File: config.mk
export PLATFORM = asap7
export DESIGN_NAME = lmu_lqsignacc
export DESIGN_NICKNAME = d
export VERILOG_FILES = /design/src/rtl/lmu_lqsignacc_pkg.sv /design/src/rtl/lmu_lqsignacc_fifo.sv /design/src/rtl/lmu_lqsignacc.sv
export SDC_FILE = /design/constraint.sdc
export NUM_CORES = 1
export LEC_CHECK = 0
export ABC_CLOCK_PERIOD_IN_PS = 400
export BUFFER_PORTS_ARGS = -buffer_cell BUFx4_ASAP7_75t_R
export CAP_MARGIN = 0
export CORE_ASPECT_RATIO = 1.5
export CORE_UTILIZATION = 45
export CORNER = BC
export DETAILED_ROUTE_END_ITERATION = 6
export PLACE_DENSITY = 0.66
export SLEW_MARGIN = 0
export SYNTH_ARGS = -nofsm -noshare
export SYNTH_HDL_FRONTEND = slang
export SYNTH_SLANG_ARGS = --single-unit
File: constraint.sdc
# times in ps, capacitances in fF
create_clock -name clk -period 400 [get_ports clk]
set_clock_uncertainty 15 [all_clocks]
set_input_delay 20 -clock clk [delete_from_list [all_inputs] [get_ports clk]]
set_output_delay 20 -clock clk [all_outputs]
set_load 1 [all_outputs]
File: src/rtl/lmu_lqsignacc_pkg.sv
// rtl/lmu_lqsignacc_pkg.sv - shared LQ sizing, FSM encoding and result-entry width
package lmu_lqsignacc_pkg;

  localparam int NUM_LQ    = 8;
  localparam int LQADDR_BW = 3;
  // Result entry layout: {idx, signZ, signX}
  localparam int RES_W     = LQADDR_BW + 2;

  typedef enum logic [1:0] {
    ST_IDLE  = 2'd0,
    ST_ACCUM = 2'd1,
    ST_DRAIN = 2'd2
  } lqsa_state_e;

endpackage

File: src/rtl/lmu_lqsignacc_fifo.sv
// rtl/lmu_lqsignacc_fifo.sv - generic synchronous FIFO with full/empty/count
module lmu_lqsignacc_fifo #(
  parameter int WIDTH = 8,
  parameter int DEPTH = 4
) (
  input  logic                     clk,
  input  logic                     rst,
  input  logic                     wr_en,
  input  logic [WIDTH-1:0]         wr_data,
  input  logic                     rd_en,
  output logic [WIDTH-1:0]         rd_data,
  output logic                     full,
  output logic                     empty,
  output logic [$clog2(DEPTH):0]   count
);

  localparam int PW = $clog2(DEPTH);

  logic [WIDTH-1:0] mem [DEPTH];
  logic [PW-1:0]    wr_ptr;
  logic [PW-1:0]    rd_ptr;
  logic             do_wr;
  logic             do_rd;

  assign full    = (count == (PW+1)'(DEPTH));
  assign empty   = (count == '0);
  // A write into a full FIFO is accepted when the head leaves on the same edge
  assign do_wr   = wr_en && (!full || rd_en);
  assign do_rd   = rd_en && !empty;
  assign rd_data = mem[rd_ptr];

  always_ff @(posedge clk) begin
    if (do_wr) mem[wr_ptr] <= wr_data;
  end

  always_ff @(posedge clk or posedge rst) begin
    if (rst) begin
      wr_ptr <= '0;
      rd_ptr <= '0;
      count  <= '0;
    end else begin
      if (do_wr) wr_ptr <= wr_ptr + 1'b1;
      if (do_rd) rd_ptr <= rd_ptr + 1'b1;
      case ({do_wr, do_rd})
        2'b10:   count <= count + 1'b1;
        2'b01:   count <= count - 1'b1;
        default: count <= count;
      endcase
    end
  end

endmodule

File: src/rtl/lmu_lqsignacc.sv
// rtl/lmu_lqsignacc.sv - LQ sign accumulator with ordered result drain; err_drop under LMU_LQSIGNACC_ERR_EN
module lmu_lqsignacc
  import lmu_lqsignacc_pkg::*;
#(
  parameter int FIFO_DEPTH = 4
) (
  input  logic                 clk,
  input  logic                 rst,
  input  logic                 temp_en,
  input  logic                 lqsign_valid,
  input  logic [LQADDR_BW-1:0] lqsign_valid_idx,
  input  logic [NUM_LQ-1:0]    lqsignZ_temp_list,
  input  logic [NUM_LQ-1:0]    lqsignX_temp_list,
  input  logic                 interpret_done,
  output logic [NUM_LQ-1:0]    lqsignZ_acc_reg,
  output logic [NUM_LQ-1:0]    lqsignX_acc_reg,
  output logic                 busy,
  output logic                 res_valid,
  input  logic                 res_ready,
  output logic [LQADDR_BW-1:0] res_idx,
  output logic                 res_signZ,
  output logic                 res_signX
`ifdef LMU_LQSIGNACC_ERR_EN
  ,
  output logic                 err_drop
`endif
);

  lqsa_state_e              state_q, state_d;
  logic [NUM_LQ-1:0]        pending_q;
  logic [NUM_LQ-1:0]        meas_mask;
  logic [NUM_LQ-1:0]        pend_set;
  logic [NUM_LQ-1:0]        sel_onehot;
  logic [LQADDR_BW-1:0]     sel_idx;
  logic                     accept_temp;
  logic                     meas;
  logic                     push;
  logic                     pop;
  logic                     fifo_full;
  logic                     fifo_empty;
  logic [$clog2(FIFO_DEPTH):0] fifo_count;
  logic [RES_W-1:0]         wr_data;
  logic [RES_W-1:0]         rd_data;

  assign accept_temp = temp_en && (state_q != ST_DRAIN);
  assign meas        = accept_temp && lqsign_valid;
  assign meas_mask   = meas ? (NUM_LQ'(1) << lqsign_valid_idx) : '0;
  assign pend_set    = pending_q | meas_mask;

  // Lowest pending index wins: scanning downward leaves the smallest set bit
  always_comb begin
    sel_idx = '0;
    for (int i = NUM_LQ - 1; i >= 0; i--) begin
      if (pending_q[i]) sel_idx = LQADDR_BW'(i);
    end
    sel_onehot = NUM_LQ'(1) << sel_idx;
  end

  assign pop     = res_ready && !fifo_empty;
  assign push    = (state_q == ST_DRAIN) && (|pending_q) && (!fifo_full || pop);
  assign wr_data = {sel_idx, lqsignZ_acc_reg[sel_idx], lqsignX_acc_reg[sel_idx]};

  always_comb begin
    state_d = state_q;
    case (state_q)
      ST_IDLE: begin
        if (interpret_done && (temp_en || (|pend_set))) state_d = ST_DRAIN;
        else if (temp_en)                               state_d = ST_ACCUM;
      end
      ST_ACCUM: begin
        if (interpret_done) state_d = ST_DRAIN;
      end
      ST_DRAIN: begin
        // Leave on the edge of the final push so busy drops right after it
        if (!(|pending_q) || (push && !(|(pending_q & ~sel_onehot)))) state_d = ST_IDLE;
      end
      default: state_d = ST_IDLE;
    endcase
  end

  always_ff @(posedge clk or posedge rst) begin
    if (rst) begin
      state_q         <= ST_IDLE;
      pending_q       <= '0;
      lqsignZ_acc_reg <= '0;
      lqsignX_acc_reg <= '0;
    end else begin
      state_q <= state_d;
      if (accept_temp) begin
        pending_q       <= pend_set;
        lqsignZ_acc_reg <= lqsignZ_acc_reg ^ lqsignZ_temp_list;
        lqsignX_acc_reg <= lqsignX_acc_reg ^ lqsignX_temp_list;
      end else if (push) begin
        pending_q       <= pending_q & ~sel_onehot;
        lqsignZ_acc_reg <= lqsignZ_acc_reg & ~sel_onehot;
        lqsignX_acc_reg <= lqsignX_acc_reg & ~sel_onehot;
      end
    end
  end

`ifdef LMU_LQSIGNACC_ERR_EN
  always_ff @(posedge clk or posedge rst) begin
    if (rst) begin
      err_drop <= 1'b0;
    end else if ((temp_en && state_q == ST_DRAIN) || (meas && pending_q[lqsign_valid_idx])) begin
      err_drop <= 1'b1;
    end
  end
`endif

  lmu_lqsignacc_fifo #(
    .WIDTH (RES_W),
    .DEPTH (FIFO_DEPTH)
  ) u_fifo (
    .clk     (clk),
    .rst     (rst),
    .wr_en   (push),
    .wr_data (wr_data),
    .rd_en   (pop),
    .rd_data (rd_data),
    .full    (fifo_full),
    .empty   (fifo_empty),
    .count   (fifo_count)
  );

  assign busy      = (state_q != ST_IDLE);
  assign res_valid = (fifo_count != '0);
  assign {res_idx, res_signZ, res_signX} = rd_data;

endmodule

-- Word level (Yosys, flattened, before mapping)
Memories as Yosys holds them, arrays and structs flattened.
Index checks and enable logic that the tools add are counted.
- $add $sub $neg: 4
- $lt $le $gt $ge: 1
- equality and inequality tests: 9
- shift operators: 2
- multiplexer cells: 27
- bitwise logic cells: 7
- reduce and logical (&&, ||, !) cells: 26
- operators by type and width (cell ; number):
    8-bit two-way mux ; 7
    8-bit bitwise AND ; 3
    3-bit two-way mux ; 8
    8-bit OR reduction ; 3
    1-bit by 3-bit left shift with 8-bit output (first input constant) ; 2
    8-bit XOR ; 2
    1-bit logical AND ; 9
    2-bit two-way mux ; 4
    8-bit inverter ; 1
    8-bit bitwise OR ; 1
    1-bit binary-select mux with 3-bit select ; 2
    2-bit case mux with 3 select lines ; 1
    3-bit case mux with 2 select lines ; 1
    2-bit nonzero test ; 3
    2-bit by 1-bit adder with 2-bit output (second input constant) ; 2
    2-bit by 1-bit == test with 1-bit output (second input constant) ; 2
    2-bit == test (second input constant) ; 2
    1-bit zero test ; 4
    3-bit by 4-bit < comparator with 1-bit output (second input constant) ; 1
    1-bit two-way mux ; 4
    2-bit != test (second input constant) ; 2
    3-bit by 1-bit adder with 3-bit output (second input constant) ; 1
    3-bit == test (second input constant) ; 1
    3-bit zero test ; 1
    other kinds (7) ; 9
- register bits: 33
- memory bits (writable): 20
- input port bits: 25
- output and inout bits: 23
- word-level logic and storage cells: 84
- memories kept: 1
- memories (memory ; words ; bits a word ; read ports ; clocked after memory_dff ; write ports ; RTL line ; RTL):
    u_fifo.mem ; 4 ; 5 ; 1 ; 0 ; 1 ; lmu_lqsignacc_fifo.sv:19 ; logic [WIDTH-1:0] mem [DEPTH];

-- Longest topological paths before layout
Gate-level depths: netlist of the first run.
- depth after elaboration: 17
- mapped depth: 8
- gate-level depth less buffers: 6

-- Modules after synthesis
Synthesis of the first run repeated with hierarchy kept, for this count alone.
- cells, all modules: 372
- area, all modules: 46.816 µm²
- modules (own cells, without submodules) (module ; instances ; cells each ; area each (µm²) ; sequential area each (µm²)):
    lmu_lqsignacc ; 1 ; 214 ; 26.186 ; 9.856
    lmu_lqsignacc_fifo ; 1 ; 158 ; 20.631 ; 8.486

-- Worst setup path after synthesis of the first run
OpenSTA, ideal clock, no wires.
- kind: reg2reg
- start: reg pending_q[5]
- end: mem u_fifo.mem[0][2] (netlist bit)
- library setup time: 15.0 ps
- arrival time: 203.2 ps
- data required time: 370.0 ps
- setup slack: 166.7 ps
- cell stages (with the launch flop): 8
- buffers on the path: 1
- period minus slack after synthesis: 233.3 ps
- cell sequence: DFFASRHQNx1 AND4x2 AOI211x1 AND2x4 AND3x2 BUFx6f NAND2x1 OA21x2
- cells in the longest elaborated chain, start to end: 6
- elaborated cells on any way between the ends: 12
- classes of those cells: mux (8); reduce/logical (4)
- RTL lines (item ; RTL line ; RTL):
    from (decl) ; lmu_lqsignacc.sv:30 ; logic [NUM_LQ-1:0] pending_q;
    from (signal assigned) ; lmu_lqsignacc.sv:90 ; pending_q <= pend_set;
    from (signal assigned) ; lmu_lqsignacc.sv:94 ; pending_q <= pending_q & ~sel_onehot;
    3-bit two-way mux or 8-bit OR reduction (tied branches) ; lmu_lqsignacc.sv:54, lmu_lqsignacc.sv:60 ;
    3-bit two-way mux or 1-bit logical AND (tied branches) (2 in a row) ; lmu_lqsignacc.sv:54, lmu_lqsignacc.sv:60 ;
    3-bit two-way mux or 1-bit logical AND (tied branches) ; lmu_lqsignacc.sv:54, lmu_lqsignacc_fifo.sv:28 ;
    3-bit two-way mux or 1-bit two-way mux (tied branches) (2 in a row) ; lmu_lqsignacc.sv:54, lmu_lqsignacc_fifo.sv:33 ;
    to (decl) ; lmu_lqsignacc_fifo.sv:19 ;
Several ways; a longest one is shown, not always the timed one.

-- Worst setup path after layout of the first run
- start: reg u_fifo.rd_ptr[1]
- end: out res_idx[1]
- cells in the longest elaborated chain, start to end: 1
- RTL lines (item ; RTL line ; RTL):
    from (decl) ; lmu_lqsignacc_fifo.sv:21 ; logic [PW-1:0] rd_ptr;
    from (signal assigned) ; lmu_lqsignacc_fifo.sv:43 ; if (do_rd) rd_ptr <= rd_ptr + 1'b1;
    memory 4 x 5 bit ; n/a ;
    to (decl) ; lmu_lqsignacc.sv:20 ; output logic [LQADDR_BW-1:0] res_idx,
Every way passes these cells.

==> PnR_summary.wiki, run 1 <==
{| class="wikitable"
! Metric !! Value
|-
| Status || finished clean
|-
| Htree depth || 2
|-
| Portion of synthesized cell area occupied by the leading cell type || 27.1%
|-
| Final hold slack || 1.93 ps
|-
| Sequential element share of the synthesized area || 39.7%
|-
| Vias/cell || 6.27
|-
| Height of the die || 14.4 um
|-
| Crit Path Class || flip-flop to primary output
|-
| Number of placement rows || 45
|-
| Violation count after the first detailed-routing iteration || 85
|-
| Dominant synthesized flop cell || DFFASRHQNx1_ASAP7_75t_R
|-
| P&R area growth vs syn || 26.8%
|-
| Worst Hold Class || primary input to flip-flop
|-
| DR DRC count || 0
|-
| Number of instances in the synthesized netlist || 349
|-
| Rel. slew slack || 33.1%
|-
| Number of cells in the finished layout apart from fillers || 556
|-
| Setup TNS || 0 ps
|-
| Hpwl dp || 712 um
|-
| Cell Pwr Density || 26,700 nW/um2
|-
| Number of flip-flops under the largest register name || 20
|-
| Dpl cells || 501
|-
| Cts bufs inserted || 5
|-
| Endpoints failing setup || 0
|-
| Final-stage net count || 490
|-
| Buffer type at the clock tree root || BUFx4_ASAP7_75t_R
|-
| DRT Pass-1 Iters || 3
|-
| Synthesis Warnings || 1
|-
| Critical path fanouts, max || 21
|-
| First-pass GRT wire length || 1.54 mm
|-
| Async set or reset register ratio after synthesis || 62.3%
|-
| Number of global-route vias before repair || 3,359
|-
| Average routed wire per standard cell || 1.74 um
|-
| Pin count of the biggest net entering global routing || 35
|-
| Total global-route track usage || 8.07%
|-
| RSZ-0062 raised after global routing || no
|-
| Required @ worst endpoint || 365 ps
|-
| Setup crit end kind || primary output
|-
| Hold Fails Final Rpt || 0
|-
| Summed instance area of the synthesized netlist || 46.1 um2
|-
| Crit path arrival time || 226 ps
|-
| DIE AREA || 148 um2
|-
| Post CTS Setup Buffer Count || 0
|-
| Critical Path Source Type || flip-flop
|-
| Antenna-violating nets left || 0
|-
| Total M4 wirelength after detailed routing || 46 um
|-
| Post-Place Worst Slack || 148 ps
|-
| Final clock period utilization by the worst path || 65.2%
|-
| Top post-synthesis cells by area || DFFASRHQNx1_ASAP7_75t_R, DFFHQNx1_ASAP7_75t_R, AO21x1_ASAP7_75t_R
|-
| Fraction of final layout cells with drive strength greater than 1 || 38.8%
|-
| CTS tree || built
|-
| Maximum vdd drop || 5470 uV
|-
| Minimum clock period after layout || 261 ps
|-
| Setup ws final || 139 ps
|-
| Total length of routed M3 wires || 554 um
|-
| Clock latency at the later pin of the worst-skew pair || 46 ps
|-
| Clock edge transition at the registers on the reported setup and hold paths || 24 ps
|-
| Cell variety after synth || 42
|-
| Core area || 99.7 um2
|-
| Top-Level Pins || 48
|-
| Leakage Power || 30.7 nW
|-
| Count of input and output buffers || 47
|-
| Total power of the final layout || 1.56 mW
|-
| Routability congestion estimate || 0.519
|-
| Cell taking the most area after synthesis || DFFASRHQNx1_ASAP7_75t_R
|-
| Biggest register || u_fifo.mem
|-
| Number of antenna cells inserted || 0
|-
| Flop and latch count out of synthesis || 53
|-
| Sum of overflow across all layers after global routing || 0
|-
| Post-detailed-routing wire length || 965 um
|-
| Syn avg cell area || 0.132 um2
|-
| Transition time at the pin with the least slew margin || 214 ps
|-
| Clk buf depth || 2
|-
| Sum of routed wire segments on M2 || 327 um
|-
| Resized Gates After CTS || 0
|-
| Max Cap Violations || 0
|-
| Effective utilization at floorplan || 46.3%
|-
| Fmax achieved || 3.83 GHz
|-
| Vias after detailed routing || 3,486
|-
| Clock sink count || 53
|-
| Die Width || 10.3 um
|-
| Number of slew-limit violations in the final report || 0
|}
==> logic make-up after synthesis <==
kind of cell / Yosys count / synth area share [%]
AO/OA/AOI/OAI: 116 / 27.6
AND/OR/NAND/NOR: 108 / 22.4
buffers and inverters: 65 / 8.06
flip-flops: 53 / 39.7
XOR/XNOR: 6 / 2.15
other: 1 / 0.0948
==> cell usage after synthesis (all sizes together), types with 5 or more instances <==
library cell,n
DFFASRHQN,33
OA211,12
BUF,17
DFFHQN,20
NAND2,32
AND2,9
NOR2,12
AOI21,18
XNOR2,5
OR3,9
AO21,38
OA21,29
AND3,27
INV,48
AND4,6
OR4,9
==> per-layer routing <==
metal	track usage (%)	vias up	share of wire, %
M4	1.87	34	4.8
M7	0	-	0
M3	18.8	133	57
M5	2.96	0	3.7
M2	15.2	1919	34
M1	-	1400	-
M6	0	0	0
==> stage by stage <==
| step | instance area (um2) | util (%) |
|---|---|---|
| final | 58.5 | 58.7 |
| after floorplan | 47.5 | - |
| after global placement | 53.3 | 53.5 |
| after CTS | 58.5 | 58.7 |
| after detailed placement | 53.3 | 53.5 |
| after global routing | 58.5 | 58.7 |
==> final cells by class <==
| cell class | instances | area [um2] |
|---|---|---|
| clock buffers | 7 | 1.39 |
| tie cells | 33 | 1.44 |
| flip-flops and latches | 53 | 18.3 |
| fillers | 538 | 41.2 |
| clock inverters | 1 | 0.350 |
| repair buffers | 94 | 8.22 |
| well taps | 90 | 2.62 |
| inverters | 48 | 2.10 |
| multi-input cells | 230 | 24.0 |
==> cells in the final DEF (no fill, tap or decap), types with 3 or more instances in the layout <==
| cell | netlist | routed |
|---|---|---|
| OR4x2_ASAP7_75t_R | 8 | 8 |
| OR3x4_ASAP7_75t_R | 3 | 3 |
| AOI22x1_ASAP7_75t_R | 4 | 4 |
| OR3x1_ASAP7_75t_R | 4 | 4 |
| AND2x2_ASAP7_75t_R | 8 | 8 |
| XNOR2x2_ASAP7_75t_R | 4 | 4 |
| AOI21x1_ASAP7_75t_R | 18 | 18 |
| AND4x2_ASAP7_75t_R | 3 | 3 |
| AO21x1_ASAP7_75t_R | 37 | 37 |
| NAND2x1_ASAP7_75t_R | 31 | 31 |
| DFFASRHQNx1_ASAP7_75t_R | 33 | 33 |
| BUFx2_ASAP7_75t_R | 9 | 47 |
| BUFx4_ASAP7_75t_R | 0 | 52 |
| TIEHIx1_ASAP7_75t_R | 1 | 33 |
| AND3x1_ASAP7_75t_R | 26 | 26 |
| AO221x1_ASAP7_75t_R | 4 | 4 |
| AND4x1_ASAP7_75t_R | 3 | 3 |
| NOR2x1_ASAP7_75t_R | 12 | 12 |
| OA21x2_ASAP7_75t_R | 29 | 29 |
| OA211x2_ASAP7_75t_R | 12 | 12 |
| DFFHQNx1_ASAP7_75t_R | 20 | 20 |
| INVx1_ASAP7_75t_R | 48 | 48 |
==> power breakdown <==
group          internal (mW)  total, mW  switching (mW)
clock network         0.0998      0.174          0.0740
logic                  0.491      0.899           0.408
registers              0.354      0.487           0.133
==> worst max-delay path, cell delays in order, from the launching register on <==
cell,delay (ps)
DFFASRHQNx1_ASAP7_75t_R,95
OA211x2_ASAP7_75t_R,45
AO21x1_ASAP7_75t_R,16
BUFx4_ASAP7_75t_R,18
==> worst paths after layout <==
kind / depth (start not counted) / from / end / slack (ps)
setup / recovery: 3 / u_fifo.rd_ptr[1]$_DFFE_PP0P_ / res_idx[1] / 139
hold / removal: 4 / lqsign_valid_idx[0] / pending_q[5]$_DFFE_PP0P_ / 2
setup reg to reg: 6 / pending_q[0]$_DFFE_PP0P_ / pending_q[7]$_DFFE_PP0P_ / 147
hold reg to reg: 2 / u_fifo.mem[3][0]$_DFFE_PP_ / u_fifo.mem[3][0]$_DFFE_PP_ / 31
max in group asynchronous: 2 / rst / pending_q[1]$_DFFE_PP0P_ / 320
min in group asynchronous: 2 / rst / lqsignX_acc_reg[1]$_DFFE_PP0P_ / 14
==> what timing repair did <==
action | in CTS | in global routing
hold buffers | 47 | 0
hold endpoints to repair | 29 | 0
setup endpoints to repair | 0 | 0
Power figures use the tool's default switching activity.
==> inputs of run 2 (changes only) <==
--- a/config.mk
+++ b/config.mk
@@ -5,7 +5,7 @@
 export SDC_FILE = /design/constraint.sdc
 export NUM_CORES = 1
 export LEC_CHECK = 0
-export ABC_CLOCK_PERIOD_IN_PS = 400
+export ABC_CLOCK_PERIOD_IN_PS = 270
 export BUFFER_PORTS_ARGS = -buffer_cell BUFx4_ASAP7_75t_R
 export CAP_MARGIN = 0
 export CORE_ASPECT_RATIO = 1.5
==> constraint.sdc (replaced) <==
# times in ps, capacitances in fF
create_clock -name clk -period 270 [get_ports clk]
set_clock_uncertainty 15 [all_clocks]
set_input_delay 13.5 -clock clk [delete_from_list [all_inputs] [get_ports clk]]
set_output_delay 13.5 -clock clk [all_outputs]
set_load 1 [all_outputs]
==> run 2 against run 1 <==
Effect of this change: die area unchanged; critical endpoint is now pending_q[7]$_DFFE_PP0P_; non-clock buffer count rose by 29; cell count increased by 5.2%; combinational power is 61% higher; worst setup slack got worse by 120 ps; largest cell class unchanged; clock-buffer cell count unchanged; highest routed layer unchanged.
==> PnR_summary.wiki, run 2 (same netlist as run 1, synthesis figures left out) <==
{| class="wikitable"
! Metric !! Value
|-
| Status || finished clean
|-
| Number of flip-flops under the largest register name || 20 (unchanged)
|-
| Buffer type at the clock tree root || BUFx4_ASAP7_75t_R
|-
| Post-detailed-routing wire length || 1.03 mm (+6.6%)
|-
| Maximum vdd drop || 7970 uV (+46%)
|-
| Htree depth || 2 (unchanged)
|-
| Biggest register || u_fifo.mem
|-
| Clk buf depth || 2 (unchanged)
|-
| Rel. slew slack || 77.8% (+45 points)
|-
| DIE AREA || 148 um2 (unchanged)
|-
| Final-stage net count || 519 (+5.9%)
|-
| Total length of routed M3 wires || 603 um (+8.8%)
|-
| Count of input and output buffers || 47 (unchanged)
|-
| Max Cap Violations || 0 (unchanged)
|-
| Number of global-route vias before repair || 3,583 (+6.7%)
|-
| Effective utilization at floorplan || 46.3% (unchanged)
|-
| Clock power frac || 9.0% (-2.1 points)
|-
| Endpoints failing setup || 0 (unchanged)
|-
| Switching pwr || 0.939 mW (+52%)
|-
| Fill count || 566 (+5.2%)
|-
| Setup TNS || 0 ps (unchanged)
|-
| Core area || 99.7 um2 (unchanged)
|-
| Top library cells by usage in the layout, fill and taps aside || BUFx2_ASAP7_75t_R, BUFx4_ASAP7_75t_R, INVx1_ASAP7_75t_R
|-
| Uppermost layer routed || M5
|-
| Number of slew-limit violations in the final report || 0 (unchanged)
|-
| Fmax achieved || 4.02 GHz
|-
| Routability congestion estimate || 0.551 (+6.2%)
|-
| Vias after detailed routing || 3,697 (+6.1%)
|-
| Fraction of final layout cells with drive strength greater than 1 || 42.4% (+3.6 points)
|-
| Total global-route track usage || 8.64% (+0.57 points)
|-
| Minimum clock period after layout || 249 ps
|-
| Total M4 wirelength after detailed routing || 46 um (unchanged)
|-
| Sw frac || 39.9% (+0.45 points)
|-
| Clock latency at the later pin of the worst-skew pair || 45 ps (about the same)
|-
| First-pass GRT wire length || 1.66 mm (+7.6%)
|-
| Sum of overflow across all layers after global routing || 0 (unchanged)
|-
| Critical Path Source Type || flip-flop
|-
| Resized Gates After CTS || 0 (unchanged)
|-
| DR DRC count || 0 (unchanged)
|-
| Cts bufs inserted || 5 (unchanged)
|-
| Crit Path Class || flip-flop to flip-flop
|-
| Antenna-violating nets left || 0 (unchanged)
|-
| Dpl cells || 510 (+1.8%)
|-
| Sum of routed wire segments on M2 || 336 um (+2.8%)
|-
| Clock edge transition at the registers on the reported setup and hold paths || 23 ps (about the same)
|-
| Leakage Power || 32.2 nW (+4.8%)
|-
| Required @ worst endpoint || 290 ps (-75 ps)
|-
| Die Width || 10.3 um (unchanged)
|-
| Number of cells in the finished layout apart from fillers || 585 (+5.2%)
|-
| Violation count after the first detailed-routing iteration || 101 (+19%)
|-
| Average routed wire per standard cell || 1.76 um (+1.3%)
|-
| Leading cell type in the layout, fill and taps excluded || BUFx2_ASAP7_75t_R
|-
| Critical path fanouts, max || 13 (-38%)
|-
| Final clock period utilization by the worst path || 92.0%
|-
| Top-Level Pins || 48 (unchanged)
|-
| Internal power component || 1.41 mW (+50%)
|-
| Worst Hold Class || primary input to flip-flop
|-
| Worst-path cell chain || AND4x2 > AOI211x1 > NAND2x2 > OR4x2 > AO32x1 > BUFx2
|-
| CTS tree || built
|-
| Family with the most delay on the worst path || simple AND/OR/NAND/NOR gates
|-
| Height of the die || 14.4 um (unchanged)
|-
| P&R area growth vs syn || 30.6%
|-
| Crit path arrival time || 269 ps (+43 ps)
|-
| Setup crit end kind || flip-flop
|-
| Clock sink count || 53 (unchanged)
|-
| Fraction of power consumed by combinational cells || 61.7% (+4.1 points)
|-
| Hold Fails Final Rpt || 0 (unchanged)
|-
| Number of placement rows || 45 (unchanged)
|-
| Pin count of the biggest net entering global routing || 30 (-14%)
|-
| Portion of total power attributed to sequential cells || 29.3% (-1.9 points)
|-
| Sum of buffers and inverters on the critical path || 1 (unchanged)
|-
| Number of antenna cells inserted || 0 (unchanged)
|-
| Vias/cell || 6.32 (+0.80%)
|-
| Hpwl dp || 758 um (+6.5%)
|-
| CP max-delay cell || DFFASRHQNx1_ASAP7_75t_R
|-
| RSZ-0062 raised after global routing || no
|-
| DRT Pass-1 Iters || 3 (unchanged)
|-
| Cell Pwr Density || 39,000 nW/um2 (+46%)
|-
| Max incr delay on CP || 59 ps (-36 ps)
|-
| Transition time at the pin with the least slew margin || 71.0 ps (-143 ps)
|}
-- run 2: through the flow --
stage / area, um2 / worst slack (ps) / hold WS (ps) / utilization (%) / total power, mW
floorplan: 47.5 / 36.7 / 0.783 / - / 1.82
global placement: 54.2 / 28.2 / 13.2 / 54.3 / 2.07
detailed placement: 54.2 / 23.4 / 13.1 / 54.3 / 2.08
CTS: 60.3 / 23.1 / 0.244 / 60.4 / 2.35
global route: 60.3 / 15.5 / 0.000402 / 60.4 / 2.43
finish: 60.3 / 21.5 / 1.07 / 60.4 / 2.35
-- run 2: layout make-up --
cell class	instances	area, um2	share of cell area (%)
Tie cell	33	1.44	2.39
Tap cell	90	2.62	4.35
Clock buffer	7	1.12	1.86
Multi-Input combinational cell	230	24.0	39.9
Timing Repair Buffer	123	10.5	17.5
Inverter	48	2.10	3.48
Sequential cell	53	18.3	30.4
Clock inverter	1	0.0729	0.121
-- run 2: repair_timing --
action	in CTS	in global routing
hold endpoints to repair	62	0
setup buffers	0	0
endpoints found under the setup margin	0	0
hold buffers	67	0
-- run 2: layer usage --
layer	global-route usage, %	vias to the layer above
M4	1.85	42
M1	-	1457
M6	0	0
M2	15.3	2040
M3	21.0	158
M5	3.21	0
M7	0	-
-- run 2: worst min-delay path, delay by kind of cell --
| kind | cells | cell delay, ps |
|---|---|---|
| AO/OA/AOI/OAI | 1 | 15 |
| AND/OR/NAND/NOR | 1 | 12 |
| buffers and inverters | 3 | 34 |
-- run 2: path summary, 6_finish.rpt --
kind	end	slack, ps	cells past startpoint	startpoint
setup / recovery	pending_q[7]$_DFFE_PP0P_	21	6	pending_q[5]$_DFFE_PP0P_
hold / removal	pending_q[4]$_DFFE_PP0P_	1	5	lqsign_valid_idx[0]
setup reg to reg	pending_q[7]$_DFFE_PP0P_	21	6	pending_q[5]$_DFFE_PP0P_
hold reg to reg	u_fifo.mem[3][1]$_DFFE_PP_	31	2	u_fifo.mem[3][1]$_DFFE_PP_
max in group asynchronous	pending_q[0]$_DFFE_PP0P_	201	6	rst
min in group asynchronous	lqsignX_acc_reg[1]$_DFFE_PP0P_	4	6	rst
-- run 2: power by group through the flow --
stage	Clock [mW]	Sequential (mW)	Combinational (mW)
after floorplan	0	0.672	1.15
after global placement	0	0.700	1.37
after detailed placement	0	0.699	1.38
after CTS	0.213	0.689	1.45
after global routing	0.220	0.701	1.51
final	0.211	0.690	1.45
==> inputs of run 3 (changes only) <==
--- a/config.mk
+++ b/config.mk
@@ -16,4 +16,6 @@
 export SLEW_MARGIN = 0
 export SYNTH_ARGS = -nofsm -noshare
 export SYNTH_HDL_FRONTEND = slang
+export SYNTH_HIERARCHICAL = 1
+export SYNTH_MINIMUM_KEEP_SIZE = 0
 export SYNTH_SLANG_ARGS = --single-unit
==> run 3 against run 2 <==
Effect of this change: critical path depth up 2; design area increased by 1.9%; critical endpoint is now u_fifo/count[0]$_DFFE_PP0P_; worst hold slack got worse by 0.36 ps.
==> PnR_summary.wiki, run 3 <==
{| class="wikitable"
! Metric !! Value
|-
| Worst Hold Class || primary input to flip-flop
|-
| Summed instance area of the synthesized netlist || 46.8 um2 (+1.5%)
|-
| Hold Fails Final Rpt || 0 (unchanged)
|-
| Number of antenna cells inserted || 0 (unchanged)
|-
| Cts bufs inserted || 5 (unchanged)
|-
| Htree depth || 2 (unchanged)
|-
| Required @ worst endpoint || 288 ps (-2 ps)
|-
| Fill count || 559 (-1.2%)
|-
| Violation count after the first detailed-routing iteration || 58 (-43%)
|-
| Startpoint of the tightest hold check path || lqsign_valid_idx[1]
|-
| Post CTS Setup Buffer Count || 0 (unchanged)
|-
| Sum of overflow across all layers after global routing || 0 (unchanged)
|-
| Critical path fanouts, max || 15 (+2)
|-
| Final-stage net count || 543 (+4.6%)
|-
| Dominant synthesized flop cell || DFFASRHQNx1_ASAP7_75t_R
|-
| Vias after detailed routing || 3,742 (+1.2%)
|-
| Number of cells in the finished layout apart from fillers || 609 (+4.1%)
|-
| Fraction of final layout cells with drive strength greater than 1 || 38.2% (-4.3 points)
|-
| Number of instances in the synthesized netlist || 372 (+6.6%)
|-
| Height of the die || 14.5 um (+0.62%)
|-
| Sequential element share of the synthesized area || 39.2% (-0.57 points)
|-
| Syn avg cell area || 0.126 um2 (-4.8%)
|-
| Switching pwr || 0.975 mW (+3.9%)
|-
| Portion of synthesized cell area occupied by the leading cell type || 26.7% (-0.39 points)
|-
| Status || finished clean
|-
| Crit path arrival time || 277 ps (+8 ps)
|-
| Max Cap Violations || 0 (unchanged)
|-
| Cell Pwr Density || 39,800 nW/um2 (+2.0%)
|-
| Number of slew-limit violations in the final report || 0 (unchanged)
|-
| Hpwl dp || 754 um (-0.54%)
|-
| Synthesis Warnings || 33 (+32)
|-
| Fmax achieved || 3.86 GHz (-4.0%)
|-
| Top-Level Pins || 48 (unchanged)
|-
| Antenna-violating nets left || 0 (unchanged)
|-
| Clock sink count || 53 (unchanged)
|-
| Endpoints failing setup || 0 (unchanged)
|-
| Pin count of the biggest net entering global routing || 27 (-10%)
|-
| Maximum vdd drop || 10,300 uV (+30%)
|-
| Number of placement rows || 45 (unchanged)
|-
| Synth top cells by count || INVx1_ASAP7_75t_R, AO21x1_ASAP7_75t_R, AND3x1_ASAP7_75t_R
|-
| Setup crit end kind || flip-flop
|-
| First-pass GRT wire length || 1.61 mm (-3.4%)
|-
| Internal power component || 1.47 mW (+3.9%)
|-
| Dpl cells || 535 (+4.9%)
|-
| P&R area growth vs syn || 31.2%
|-
| Top library cells by usage in the layout, fill and taps aside || BUFx2_ASAP7_75t_R, INVx1_ASAP7_75t_R, BUFx4_ASAP7_75t_R
|-
| Clock power frac || 10.6% (+1.6 points)
|-
| Minimum clock period after layout || 259 ps (+10.3 ps)
|-
| Critical Path Source Type || flip-flop
|-
| Count of input and output buffers || 47 (unchanged)
|-
| Async set or reset register ratio after synthesis || 62.3% (unchanged)
|-
| DIE AREA || 150 um2 (+1.2%)
|-
| Portion of total power attributed to sequential cells || 26.7% (-2.6 points)
|-
| CTS tree || built
|-
| RSZ-0062 raised after global routing || no
|-
| Flop and latch count out of synthesis || 53 (unchanged)
|-
| Fraction of power consumed by combinational cells || 62.7% (+1.0 points)
|-
| DRT Pass-1 Iters || 3 (unchanged)
|-
| Total global-route track usage || 8.31% (-0.33 points)
|-
| Crit Path Class || flip-flop to flip-flop
|-
| Final clock period utilization by the worst path || 95.9% (+3.8 points)
|-
| Resized Gates After CTS || 0 (unchanged)
|-
| Effective utilization at floorplan || 46.6% (+0.37 points)
|-
| Vias/cell || 6.14 (-2.8%)
|-
| Source of the worst register-to-register timing path || pending_q[3]$_DFFE_PP0P_
|-
| Die Width || 10.3 um (+0.58%)
|-
| Post-detailed-routing wire length || 1.01 mm (-2.1%)
|-
| Rel. slew slack || 47.2% (-31 points)
|-
| Clock latency at the later pin of the worst-skew pair || 46 ps (about the same)
|-
| Buffer type at the clock tree root || BUFx4_ASAP7_75t_R
|-
| Leading cell type in the layout, fill and taps excluded || BUFx2_ASAP7_75t_R
|-
| DR DRC count || 0 (unchanged)
|-
| Clock edge transition at the registers on the reported setup and hold paths || 24 ps (about the same)
|-
| Clk buf depth || 2 (unchanged)
|-
| Cell taking the most area after synthesis || DFFASRHQNx1_ASAP7_75t_R
|-
| Core area || 100 um2 (+0.66%)
|-
| Cell variety after synth || 40 (-4.8%)
|-
| Count leader, synth || INVx1_ASAP7_75t_R
|-
| Top post-synthesis cells by area || DFFASRHQNx1_ASAP7_75t_R, DFFHQNx1_ASAP7_75t_R, AO21x1_ASAP7_75t_R
|-
| Number of global-route vias before repair || 3,544 (-1.1%)
|-
| Routability congestion estimate || 0.549 (-0.40%)
|-
| Critical path startpoint || pending_q[3]$_DFFE_PP0P_
|-
| Number of flip-flops under the largest register name || 20 (unchanged)
|-
| Biggest register || u_fifo/mem
|-
| Leakage Power || 33.2 nW (+3.4%)
|-
| Transition time at the pin with the least slew margin || 169 ps (+97.9 ps)
|-
| Average routed wire per standard cell || 1.65 um (-6.0%)
|-
| Sw frac || 39.9% (about the same)
|-
| Setup TNS || 0 ps (unchanged)
|}
run 3: cell families (layout without fill, tap and decap cells):
| family | Yosys count | after routing | share of synthesized area [%] |
|---|---|---|---|
| AO/OA/AOI/OAI | 118 | 118 | 26.4 |
| AND/OR/NAND/NOR | 114 | 114 | 22.7 |
| buffers and inverters | 81 | 197 | 10.2 |
| flip-flops | 53 | 53 | 39.2 |
| XOR/XNOR | 4 | 4 | 1.40 |
| other | 2 | 33 | 0.187 |
run 3: path summary, 6_finish.rpt:
path | cells after the start | slack (ps) | endpoint
worst max-delay path | 8 | 11 | u_fifo/count[0]$_DFFE_PP0P_
worst max register to register | 8 | 11 | u_fifo/count[0]$_DFFE_PP0P_
max in group asynchronous | 4 | 191 | lqsignX_acc_reg[1]$_DFFE_PP0P_
worst min register to register | 2 | 30 | u_fifo/mem[3][0]$_DFFE_PP_
min in group asynchronous | 6 | 5 | u_fifo/count[2]$_DFFE_PP0P_
worst min-delay path | 4 | 0.7 | pending_q[2]$_DFFE_PP0P_
run 3: layout make-up:
type                            count  area [um2]  area share (%)
Tie cell                           33        1.44            2.35
Clock buffer                        7        1.39            2.26
Sequential cell                    53        18.3            29.9
Inverter                           62        2.80            4.56
Multi-Input combinational cell    236        23.6            38.5
Tap cell                           90        2.62            4.27
Clock inverter                      1       0.350           0.570
Timing Repair Buffer              127        10.8            17.6
run 3: repair_timing:
item	in CTS	in global routing
endpoints found under the setup margin	0	0
endpoints found under the hold margin	41	0
hold buffers	66	0
run 3: power groups by stage:
stage	Clock, mW	Combinational, mW	Sequential, mW
detailed placement	0	1.47	0.664
CTS	0.260	1.53	0.653
floorplan	0	1.22	0.643
finish	0.259	1.53	0.654
global route	0.268	1.60	0.663
global placement	0	1.46	0.663
run 3: through the flow:
step | setup WS, ps | util, % | hold slack, ps | area [um2] | total power, mW
after global routing | 7.24 | 61.2 | 0.143 | 61.4 | 2.53
after global placement | 17.8 | 54.7 | 13.5 | 54.9 | 2.12
after CTS | 13.7 | 61.2 | 0.672 | 61.4 | 2.44
after floorplan | 3.21 | - | -4.06 | 48.2 | 1.86
final | 11.2 | 61.2 | 0.707 | 61.4 | 2.44
after detailed placement | 14.8 | 54.7 | 14.0 | 54.9 | 2.13
run 3: metal layers:
metal,wire (um),vias up,global-route usage [%]
M1,-,1513,-
M2,339,2038,14.9
M3,579,159,20.2
M4,56,32,2.00
M5,32,0,2.60
M6,0,0,0
M7,0,-,0
run 3: critical path: stages, from the launching register on:
cell                     delay [ps]
DFFASRHQNx1_ASAP7_75t_R          57
AND4x2_ASAP7_75t_R               25
AO211x2_ASAP7_75t_R              19
AO21x1_ASAP7_75t_R               26
INVx6_ASAP7_75t_R                16
INVx1_ASAP7_75t_R                13
OR3x4_ASAP7_75t_R                33
OA211x2_ASAP7_75t_R              30
XNOR2x1_ASAP7_75t_R               9
